`config.mk`:
```
export PLATFORM = ihp-sg13g2
export DESIGN_NAME = fifo_wr_arbiter
export DESIGN_NICKNAME = d
export VERILOG_FILES = /design/src/rtl/fifo_wr_arbiter.sv
export SDC_FILE = /design/constraint.sdc
export NUM_CORES = 1
export LEC_CHECK = 0
export BUFFER_PORTS_ARGS = -buffer_cell sg13g2_buf_2
export CAP_MARGIN = 30
export CORE_ASPECT_RATIO = 1.4
export CORE_MARGIN = 20
export CORE_UTILIZATION = 45
export DETAILED_ROUTE_END_ITERATION = 16
export GPL_TIMING_DRIVEN = 0
export PLACE_DENSITY = 0.82
export SYNTH_ARGS = -nofsm -noshare
export SYNTH_HDL_FRONTEND = slang
export SYNTH_SLANG_ARGS = --single-unit
```
`constraint.sdc`:
```
create_clock -name clk -period 2.84 [get_ports clk]
set_input_delay 0.142 -clock clk [delete_from_list [all_inputs] [get_ports clk]]
set_output_delay 0.142 -clock clk [all_outputs]
set_load 0.02 [all_outputs]
```
`src/rtl/fifo_wr_arbiter.sv`:
```
// ============================================================================
// Module   : fifo_wr_arbiter
// Brief    : Round-robin, packet-locking write arbiter feeding a synchronous FIFO
// Revision : 1.0 - initial release
// ============================================================================
`default_nettype none

module fifo_wr_arbiter #(
    parameter  int NREQ  = 4,
    parameter  int WIDTH = 32,
    parameter  int DEPTH = 64,
    localparam int LW    = $clog2(DEPTH) + 1,
    localparam int PW    = (NREQ > 1) ? $clog2(NREQ) : 1
) (
    input  logic                    clk,
    input  logic                    rst,
    input  logic [NREQ-1:0]         i_req_valid,
    input  logic [NREQ*WIDTH-1:0]   i_req_data,
    input  logic [NREQ-1:0]         i_req_last,
    output logic [NREQ-1:0]         o_req_ready,
    output logic                    o_fifo_we,
    output logic [WIDTH-1:0]        o_fifo_wdata,
    input  logic                    i_fifo_re,
    input  logic                    i_fifo_empty,
    output logic [LW-1:0]           o_level,
    output logic [NREQ-1:0]         o_owner
);

    typedef enum logic [0:0] {
        S_IDLE = 1'b0,
        S_LOCK = 1'b1
    } state_t;

    state_t          r_state;
    logic [PW-1:0]   r_ptr;
    logic [PW-1:0]   r_own_idx;

    logic            w_win_found;
    logic [PW-1:0]   w_win_idx;
    logic [PW-1:0]   w_sel_idx;
    logic [PW-1:0]   w_ptr_next;
    logic            w_space;
    logic            w_accept;
    logic            w_pop;
    logic            w_sel_last;
    logic [WIDTH-1:0] w_sel_data;

    // Scan from the highest offset down so the candidate closest to r_ptr wins.
    always_comb begin
        w_win_found = 1'b0;
        w_win_idx   = '0;
        for (int k = NREQ - 1; k >= 0; k--) begin
            logic [PW-1:0] cand;
            cand = PW'((int'(r_ptr) + k) % NREQ);
            if (i_req_valid[cand]) begin
                w_win_found = 1'b1;
                w_win_idx   = cand;
            end
        end
    end

    // Conservative space: a pop in this same cycle does not free a slot.
    assign w_space    = (o_level < LW'(DEPTH));
    assign w_sel_idx  = (r_state == S_LOCK) ? r_own_idx : w_win_idx;
    assign w_ptr_next = (w_sel_idx == PW'(NREQ - 1)) ? '0 : w_sel_idx + PW'(1);
    assign w_sel_data = i_req_data[int'(w_sel_idx)*WIDTH +: WIDTH];
    assign w_sel_last = i_req_last[w_sel_idx];

    always_comb begin
        o_req_ready = '0;
        if (!rst && w_space) begin
            if (r_state == S_LOCK) begin
                o_req_ready = o_owner;
            end else if (w_win_found) begin
                o_req_ready[w_win_idx] = 1'b1;
            end
        end
    end

    assign w_accept = |(i_req_valid & o_req_ready);
    assign w_pop    = i_fifo_re && !i_fifo_empty && (o_level != '0);

    always_ff @(posedge clk or posedge rst) begin
        if (rst) begin
            r_state      <= S_IDLE;
            r_ptr        <= '0;
            r_own_idx    <= '0;
            o_owner      <= '0;
            o_level      <= '0;
            o_fifo_we    <= 1'b0;
            o_fifo_wdata <= '0;
        end else begin
            o_fifo_we <= w_accept;
            if (w_accept) begin
                o_fifo_wdata <= w_sel_data;
            end

            case ({w_accept, w_pop})
                2'b10:   o_level <= o_level + LW'(1);
                2'b01:   o_level <= o_level - LW'(1);
                default: o_level <= o_level;
            endcase

            case (r_state)
                S_IDLE: begin
                    if (w_accept) begin
                        if (w_sel_last) begin
                            r_ptr <= w_ptr_next;
                        end else begin
                            r_state   <= S_LOCK;
                            o_owner   <= o_req_ready;
                            r_own_idx <= w_win_idx;
                        end
                    end
                end
                S_LOCK: begin
                    if (w_accept && w_sel_last) begin
                        r_state <= S_IDLE;
                        o_owner <= '0;
                        r_ptr   <= w_ptr_next;
                    end
                end
                default: r_state <= S_IDLE;
            endcase
        end
    end

endmodule

`default_nettype wire

```
==> results.cfg, run 1 <==
[worst_setup_path]
crit_required_ns = 2.95
path_cells = buf_4 > buf_1 > nand2_1 > a21oi_1 > a221oi_1 > buf_2 > a21oi_2 > buf_4 > buf_1 > buf_2 > buf_1 > mux4_1 > mux2_1
crit_buf_inv = 7
end_kind = register
cpLargestDelayFamily = buffers and inverters
cp-start-kind = register
worst_path_most_repeated_cell = buf_1
worst-path-max-fanout = 8
slowest_delay_ns = 0.34
crit_slowest_cell = buf_1
path_class = register to register
cp_data_arrival_time_ns = 2.47

[clocking]
cts_tree = done
numCtsBuffers = 9
clkSinkCount = 49
clk_latency_ns = 0.23
path_clk_slew_ns = 0.05
ctsHoldBuffers = 0
cts_setup_buffers = 0
clockBufferDepth = 2
ctsResizeCount = 0
cts-root-buf = buf_4
h-tree-depth = 3

[drt]
via_per_inst = 5.852
wl_metal3_mm = 6.491
antenna_left = 0
wirelength_mm = 15.48
drt-metal2-wl_mm = 8.514
drt_pass1_iterations = 4
wl_metal4_um = 470
drtIter0Drc = 148
dr_total_vias = 2768
drc = 0
wire_per_inst_um = 32.72

[timing]
worstMarginPinSlew_ns = 0.3886
setup_ws_ns = 0.4842
finalSetupViolations = 0
finalHoldViolations = 0
maxSlewViolCount = 0
rsz0062_at_grt = no
relSlewSlack_pct = 84.50
skew_ns = 0.005403
whs_ns = 0.1885
finalCritPeriodShare_pct = 82.95
drv_fanout = 0
max_freq_ghz = 0.4245
finalCriticalPeriod_ns = 2.356

[run]
maxCapViolations = 0

[floorplan]
taps = 0
die_h_um = 171.8
initial_core_util_pct = 46.41
core_area_um2 = 12030
ios = 188
die_w_um = 134.1
dieArea_um2 = 23040
std_cell_rows = 34

[yosys]
synth_ff_type = dfrbpq_1
syn-cell-area_um2 = 5583
postSynthAreaPerCell_um2 = 22.69
synth_seq_area_share_pct = 43.00
syn_inst = 246
syn_nets = 386
yosys_warnings = 1
ys_seq_elements = 49
yosysUniqueCellTypes = 29

[pwr]
ir_drop_mv = 4.518
seq_power_share_pct = 39.8
p_leak_nw = 330.5
p_sw_share_pct = 30.11
p_per_area_nw_per_um2 = 512.4
intPower_mw = 2.729
p_switching_mw = 1.176
clockPowerShare_pct = 7.2
comb_power_share_pct = 53.0

[place]
place_hpwl_mm = 13.39
pre_cts_slack_ns = 0.2327
gp_congestion = 0.6291
post_dp_cell_area_um2 = 7454
io_buffers = 187

[grt]
grt_pass1_vias = 3002
grt_start_max_net_pins = 9
grt_use_total_pct = 9.328
grt_pass1_wl_mm = 22.81
grt-ovfl-total = 0
antenna_found_initial = 0

[final_layout]
mostFrequentLayoutCells = buf_2, dfrbpq_1, mux2_1
insertedDiodeCount = 0
layout_commonest_cell = buf_2
nets = 608
fin_area_um2 = 7622
area_delta_synth_final_pct = 36.53
layout-drive-gt1-share_pct = 43.97

[run_status]
status = completed

[hold_path]
hp-class = primary input to register
-- worst register-to-register path, delay by kind of cell, from the launching register on --
family                 cells  stage delay, ns
buffers and inverters      7            1.28
flip-flops                 1            0.18
AND/OR/NAND/NOR            1            0.10
multiplexers               2            0.45
AO/OA/AOI/OAI              3            0.23
-- power by group through the flow --
stage / Sequential [mW] / Combinational (mW) / Clock [mW]
detailed placement: 1.57 / 2.08 / 0
finish: 1.56 / 2.07 / 0.280
global route: 1.58 / 2.20 / 0.315
global placement: 1.56 / 1.98 / 0
CTS: 1.56 / 2.08 / 0.291
floorplan: 1.70 / 1.35 / 0
-- stage by stage --
stage	power (mW)	cells	utilization, %	setup TNS (ns)
after floorplan	3.053	246	-	0
after global placement	3.541	433	60.51	-8.353
after detailed placement	3.653	457	61.96	0
after CTS	3.936	473	63.36	0
after global routing	4.097	473	63.36	0
final	3.906	473	63.36	0
-- area by class of cell --
class	instances	area (um^2)
multi-input cells	168	2967
clock buffers	9	130.6
fillers	609	4407
clock inverters	7	38.10
repair buffers	211	1871
plain buffers	15	137.9
inverters	14	78.02
flip-flops and latches	49	2400
-- flip-flops by register name, summed over array words and instances (netlist names) --
name	flops
r_state	1
o_fifo_we	1
r_ptr	2
r_own_idx	2
o_level	7
o_fifo_wdata	32
o_owner	4
-- metal layers --
metal | vias to the layer above | track usage, % | part of all wire [%]
Metal3 | 67 | 13.42 | 42
Metal4 | 0 | 0 | 3.0
Metal1 | 1466 | - | -
Metal2 | 1235 | 25.48 | 55
Metal5 | - | 0 | 0
-- logic make-up after synthesis --
group                  Yosys count  share of synthesized area [%]
multiplexers                    75                          36.53
AND/OR/NAND/NOR                 54                          8.905
flip-flops                      49                          43.00
AO/OA/AOI/OAI                   31                          5.618
buffers and inverters           29                          3.868
XOR/XNOR                         8                          2.080
-- synthesized netlist by cell type, types with 3 or more instances --
cell type  instances  share of area [%]
dfrbpq_1          49                 43
mux2_1            41                 13
mux4_1            34                 23
a21oi_1           15                2.4
inv_1             13                1.3
and2_1             9                1.5
nand2_1            9                1.2
nor2_1             9                1.2
buf_2              8                1.3
a22oi_1            7                1.4
xnor2_1            6                1.6
buf_1              5               0.65
nand3_1            5               0.81
o21ai_1            5               0.81
nand2b_1           4               0.65
nor4_1             4               0.78
nor3_1             3               0.49
-- final timing paths --
check | startpoint | to | slack [ns] | depth (start not counted)
max reg2reg | r_ptr[1] | o_fifo_wdata[12] | 0.48 | 13
max | r_ptr[1] | o_fifo_wdata[12] | 0.48 | 13
min in group asynchronous | rst | r_own_idx[1] | 0.28 | 3
min | i_req_valid[2] | o_owner[2] | 0.19 | 3
max in group asynchronous | rst | o_level[1] | 2.02 | 5
min reg2reg | o_fifo_wdata[23] | o_fifo_wdata[23] | 0.32 | 1
No activity file was read; power rests on OpenSTA's default activity.
==> run 2: changes to the inputs <==
--- a/config.mk
+++ b/config.mk
@@ -9,7 +9,7 @@
 export CAP_MARGIN = 30
 export CORE_ASPECT_RATIO = 1.4
 export CORE_MARGIN = 20
-export CORE_UTILIZATION = 45
+export CORE_UTILIZATION = 43
 export DETAILED_ROUTE_END_ITERATION = 16
 export GPL_TIMING_DRIVEN = 0
 export PLACE_DENSITY = 0.82
==> constraint.sdc (replaced) <==
create_clock -name clk -period 2.15 [get_ports clk]
set_input_delay 0.1075 -clock clk [delete_from_list [all_inputs] [get_ports clk]]
set_output_delay 0.1075 -clock clk [all_outputs]
set_load 0.02 [all_outputs]
==> run 2 against run 1 <==
Compared with the run above: flip-flop and latch count did not move; total power rose by 34%; die area rose by 3.4%; worst setup slack got worse by 0.32 ns; critical path type unchanged; critical endpoint is now o_owner[1]; largest cell class unchanged.
==> results.cfg, run 2 (synthesized netlist as in run 1, its figures left out) <==
[run_status]
status = completed

[worst_setup_path]
worst-path-max-fanout = 8
crit_slowest_cell = mux4_1
cp_data_arrival_time_ns = 2.10
cp-start-kind = register
slowest_delay_ns = 0.31
path_cells = buf_4 > buf_2 > mux2_1 > a221oi_1 > buf_2 > a21oi_2 > buf_4 > buf_2 > mux4_1 > mux2_1 > mux2_1
end_kind = register
path_class = register to register
crit_required_ns = 2.27

[pwr]
intPower_mw = 3.643
comb_power_share_pct = 53.6
power.total_mw = 5.218
seq_power_share_pct = 39.3
p_sw_share_pct = 30.18
p_switching_mw = 1.575
p_leak_nw = 347.5
clockPowerShare_pct = 7.1
ir_drop_mv = 4.883
p_per_area_nw_per_um2 = 677.8

[timing]
maxSlewViolCount = 0
finalSetupViolations = 0
whs_ns = 0.1519
drv_fanout = 0
max_freq_ghz = 0.5047
relSlewSlack_pct = 89.62
skew_ns = 0.006995
finalHoldViolations = 0
finalCriticalPeriod_ns = 1.981
worstMarginPinSlew_ns = 0.2604
rsz0062_at_grt = no
setup_ws_ns = 0.1685
finalSetupTns_ns = 0
finalCritPeriodShare_pct = 92.16

[clocking]
numCtsBuffers = 9
path_clk_slew_ns = 0.05
clkSinkCount = 49
h-tree-depth = 3
ctsHoldBuffers = 0
cts-root-buf = buf_4
clockBufferDepth = 2
cts_tree = done
clk_latency_ns = 0.23

[floorplan]
taps = 0
dieArea_um2 = 23830
ios = 188
die_h_um = 174.8
die_w_um = 136.3
core_area_um2 = 12340
initial_core_util_pct = 45.25
std_cell_rows = 34

[drt]
wl_metal3_mm = 6.475
wl_metal4_um = 619
wire_per_inst_um = 33.76
antenna_left = 0
drt-metal2-wl_mm = 8.975
drtIter0Drc = 159
wirelength_mm = 16.07
dr_total_vias = 2843
drc = 0
drt_pass1_iterations = 4
via_per_inst = 5.973

[place]
post_dp_cell_area_um2 = 7455
place_hpwl_mm = 13.68
gp_congestion = 0.6462
pre_cts_slack_ns = -0.4133
io_buffers = 187

[final_layout]
multi_input_area_um2 = 2976
seqCellArea_um2 = 2400
largest_reg_flops = 32
fin_area_um2 = 7699
regMostFlops = o_fifo_wdata
top_regs = o_fifo_wdata x32, o_level x7, o_owner x4
layout_commonest_cell = buf_2
nFillCells = 613
nets = 611
insertedDiodeCount = 0
mostFrequentLayoutCells = buf_2, dfrbpq_1, mux2_1
layout-drive-gt1-share_pct = 46.22
area_delta_synth_final_pct = 37.89

[grt]
grt_pass1_wl_mm = 23.44
antenna_found_initial = 0
grt_pass1_vias = 3010
grt-ovfl-total = 0
grt_use_total_pct = 9.231
grt_start_max_net_pins = 9

[run]
maxCapViolations = 0

[hold_path]
hp-class = primary input to register
## run 2: cell types whose count changed in the layout (fill, tap and decap cells not counted)
cell	delta
buf_1	-6
buf_4	+5
buf_2	+4
a21oi_1	-1
a21oi_2	+1
inv_1	-1
inv_2	+1
nand2_1	-1
nand2_2	+1
## run 2: path summary, 6_finish.rpt
kind,from,cells past startpoint,slack [ns],to
min,i_req_valid[2],3,0.15,o_owner[2]
max in group asynchronous,rst,5,1.39,o_fifo_wdata[8]
max,r_ptr[1],11,0.17,o_owner[1]
min in group asynchronous,rst,3,0.22,o_owner[3]
min reg2reg,o_fifo_wdata[10],1,0.32,o_fifo_wdata[10]
max reg2reg,r_ptr[1],11,0.17,o_owner[1]
## run 2: power by group through the flow
stage | logic, mW | clock network (mW) | registers [mW]
final | 2.80 | 0.373 | 2.05
after global routing | 2.98 | 0.421 | 2.10
after global placement | 2.62 | 0 | 2.06
after CTS | 2.78 | 0.385 | 2.06
after floorplan | 1.78 | 0 | 2.25
after detailed placement | 2.77 | 0 | 2.07
## run 2: stage by stage
step	instances	util, %
CTS	473	61.96
floorplan	246	-
global route	476	62.40
detailed placement	457	60.43
global placement	433	59.01
finish	476	62.40
## run 2: timing repair
item                       in CTS  in global routing
setup endpoints to repair      26                 33
setup buffers                   0                  3
pin swaps                       0                  0
gates resized for setup         9                  7
## run 2: cell type report
| class | count | area share [%] |
|---|---|---|
| Buffer | 15 | 1.791 |
| Clock buffer | 9 | 1.697 |
| Clock inverter | 7 | 0.4949 |
| Inverter | 14 | 1.037 |
| Multi-Input combinational cell | 168 | 38.65 |
| Sequential cell | 49 | 31.18 |
| Timing Repair Buffer | 214 | 25.15 |
## run 2: critical path, delay by kind of cell, from the launching register on
kind | cells | cell delay [ns]
DFF | 1 | 0.19
muxes | 4 | 0.86
AOI/OAI and AO/OA | 2 | 0.23
buffers and inverters | 5 | 0.59
## run 2: routing by layer
| metal | part of all wire [%] | global-route usage [%] | up-vias |
|---|---|---|---|
| Metal1 | - | - | 1471 |
| Metal2 | 56 | 24.47 | 1285 |
| Metal3 | 40 | 13.51 | 87 |
| Metal4 | 3.9 | 0 | 0 |
| Metal5 | 0 | 0 | - |
==> run 3: changes to the inputs <==
--- a/config.mk
+++ b/config.mk
@@ -7,8 +7,8 @@
 export LEC_CHECK = 0
 export BUFFER_PORTS_ARGS = -buffer_cell sg13g2_buf_2
 export CAP_MARGIN = 30
-export CORE_ASPECT_RATIO = 1.4
-export CORE_MARGIN = 20
+export CORE_ASPECT_RATIO = 0.5
+export CORE_MARGIN = 25
 export CORE_UTILIZATION = 43
 export DETAILED_ROUTE_END_ITERATION = 16
 export GPL_TIMING_DRIVEN = 0
==> run 3 against run 2 <==
Compared with the run above: die area rose by 16%; register-to-register slack got worse by 0.03 ns; utilization rose by 1.5 points; combinational power barely moved; total power rose by 3.4%; largest power group unchanged; critical path type unchanged; worst hold slack improved by 0.054 ns; fmax fell by 1.5%; sequential share of layout area fell by 0.19 points.
==> results.cfg, run 3 (synthesized netlist as in run 1, its figures left out) <==
[clocking]
cts-root-buf = buf_8
cts_tree = done
h-tree-depth = 3
path_clk_slew_ns = 0.03
cts_setup_buffers = 0
clk_latency_ns = 0.17
clockBufferDepth = 2
ctsHoldBuffers = 0
clkSinkCount = 49
numCtsBuffers = 9

[run]
maxCapViolations = 0

[pwr]
power.total_mw = 5.393
ir_drop_mv = 5.019
p_leak_nw = 334.5
p_per_area_nw_per_um2 = 696.3

[timing]
drv_fanout = 0
worstMarginPinSlew_ns = 0.3941
relSlewSlack_pct = 84.28
finalHoldViolations = 0
finalCritPeriodShare_pct = 93.52
rsz0062_at_grt = no
max_freq_ghz = 0.4973
finalCriticalPeriod_ns = 2.011
finalSetupViolations = 0
maxSlewViolCount = 0
skew_ns = 0.003570

[grt]
grt_pass1_vias = 2879
antenna_found_initial = 0
grt_pass1_wl_mm = 23.46
grt_start_max_net_pins = 9
grt-ovfl-total = 0
grt_use_total_pct = 7.647

[final_layout]
largest_reg_flops = 32
top_regs = o_fifo_wdata x32, o_level x7, o_owner x4
seqCellArea_um2 = 2400
post-route-util_pct = 63.91
nFillCells = 593
nets = 607
layout_commonest_cell = buf_2
area_delta_synth_final_pct = 38.74
insertedDiodeCount = 0
multi_input_area_um2 = 2987
layout-drive-gt1-share_pct = 46.82
regMostFlops = o_fifo_wdata
mostFrequentLayoutCells = buf_2, dfrbpq_1, mux2_1

[worst_setup_path]
end_kind = register
cp-start-kind = register
path_cells = buf_4 > buf_2 > mux2_1 > a221oi_1 > buf_4 > a21oi_2 > and2_1 > buf_2 > inv_2 > buf_2 > buf_2 > buf_2 > mux2_1
slowest_delay_ns = 0.19
cp_data_arrival_time_ns = 2.06
path_class = register to register
crit_slowest_cell = a221oi_1
critPathLaunch = r_ptr[1]
r2r-start = r_ptr[1]
crit_required_ns = 2.20
worst_path_most_repeated_cell = buf_2
worst-path-max-fanout = 8

[drt]
wirelength_mm = 16.28
wire_per_inst_um = 34.50
via_per_inst = 5.714
drc = 0
drtIter0Drc = 140
antenna_left = 0
drt_pass1_iterations = 4
dr_total_vias = 2697

[run_status]
status = completed

[floorplan]
initial_core_util_pct = 46.06
core_area_um2 = 12120
die_w_um = 211.1
taps = 0
dieArea_um2 = 27570
die_h_um = 130.6
std_cell_rows = 20
ios = 188

[place]
io_buffers = 187
place_hpwl_mm = 14.05
gp_congestion = 0.5365

[hold_path]
hp-class = primary input to register
hp-start = i_req_valid[2]
-- run 3: area by class of cell --
| type | instances | area share (%) |
|---|---|---|
| buffer | 15 | 1.851 |
| clock buffer | 9 | 2.741 |
| clock inverter | 7 | 0.4919 |
| inverter | 14 | 1.031 |
| multi-input combinational | 168 | 38.56 |
| sequential | 49 | 30.99 |
| timing repair buffer | 210 | 24.34 |
-- run 3: timing repair --
item	4_1_cts	5_1_grt
pin swaps	0	0
setup endpoints to repair	26	30
gates resized for setup	8	6
-- run 3: worst max-delay path, delay by kind of cell, from the launching register on --
kind | cells | cell delay (ns)
buf+inv | 8 | 0.95
mux | 2 | 0.37
compound gates | 2 | 0.28
flops | 1 | 0.18
simple gates | 1 | 0.10
-- run 3: worst paths after layout --
kind                                         end  slack, ns  cells after the start
worst max register to register  o_fifo_wdata[30]       0.14                     13
max in group asynchronous       o_fifo_wdata[24]       1.30                      5
worst max-delay path            o_fifo_wdata[30]       0.14                     13
worst min register to register   o_fifo_wdata[8]       0.32                      1
min in group asynchronous           r_own_idx[0]       0.27                      3
worst min-delay path                  o_owner[2]       0.21                      3
-- run 3: stage by stage --
stage	area, um^2	setup WS (ns)	hold WS [ns]	TNS, ns	instances
global route	7746	0.03236	0.1972	0	472
detailed placement	7448	-0.3600	0.3100	-8.779	456
floorplan	5585	0.2894	0.2979	0	246
finish	7746	0.1393	0.2057	0	472
CTS	7715	0.02080	0.1936	0	472
global placement	7281	-0.2932	0.3055	-8.962	433
-- run 3: power by group --
group | internal [mW] | switching (mW)
sequential | 1.87 | 0.185
combinational | 1.60 | 1.18
clock | 0.318 | 0.238
-- run 3: layer usage --
layer | vias up | wire (um) | GRT usage, %
Metal5 | - | 4 | 0
Metal4 | 2 | 242 | 0
Metal3 | 42 | 5432 | 9.528
Metal2 | 1194 | 10600 | 22.54
Metal1 | 1459 | - | -
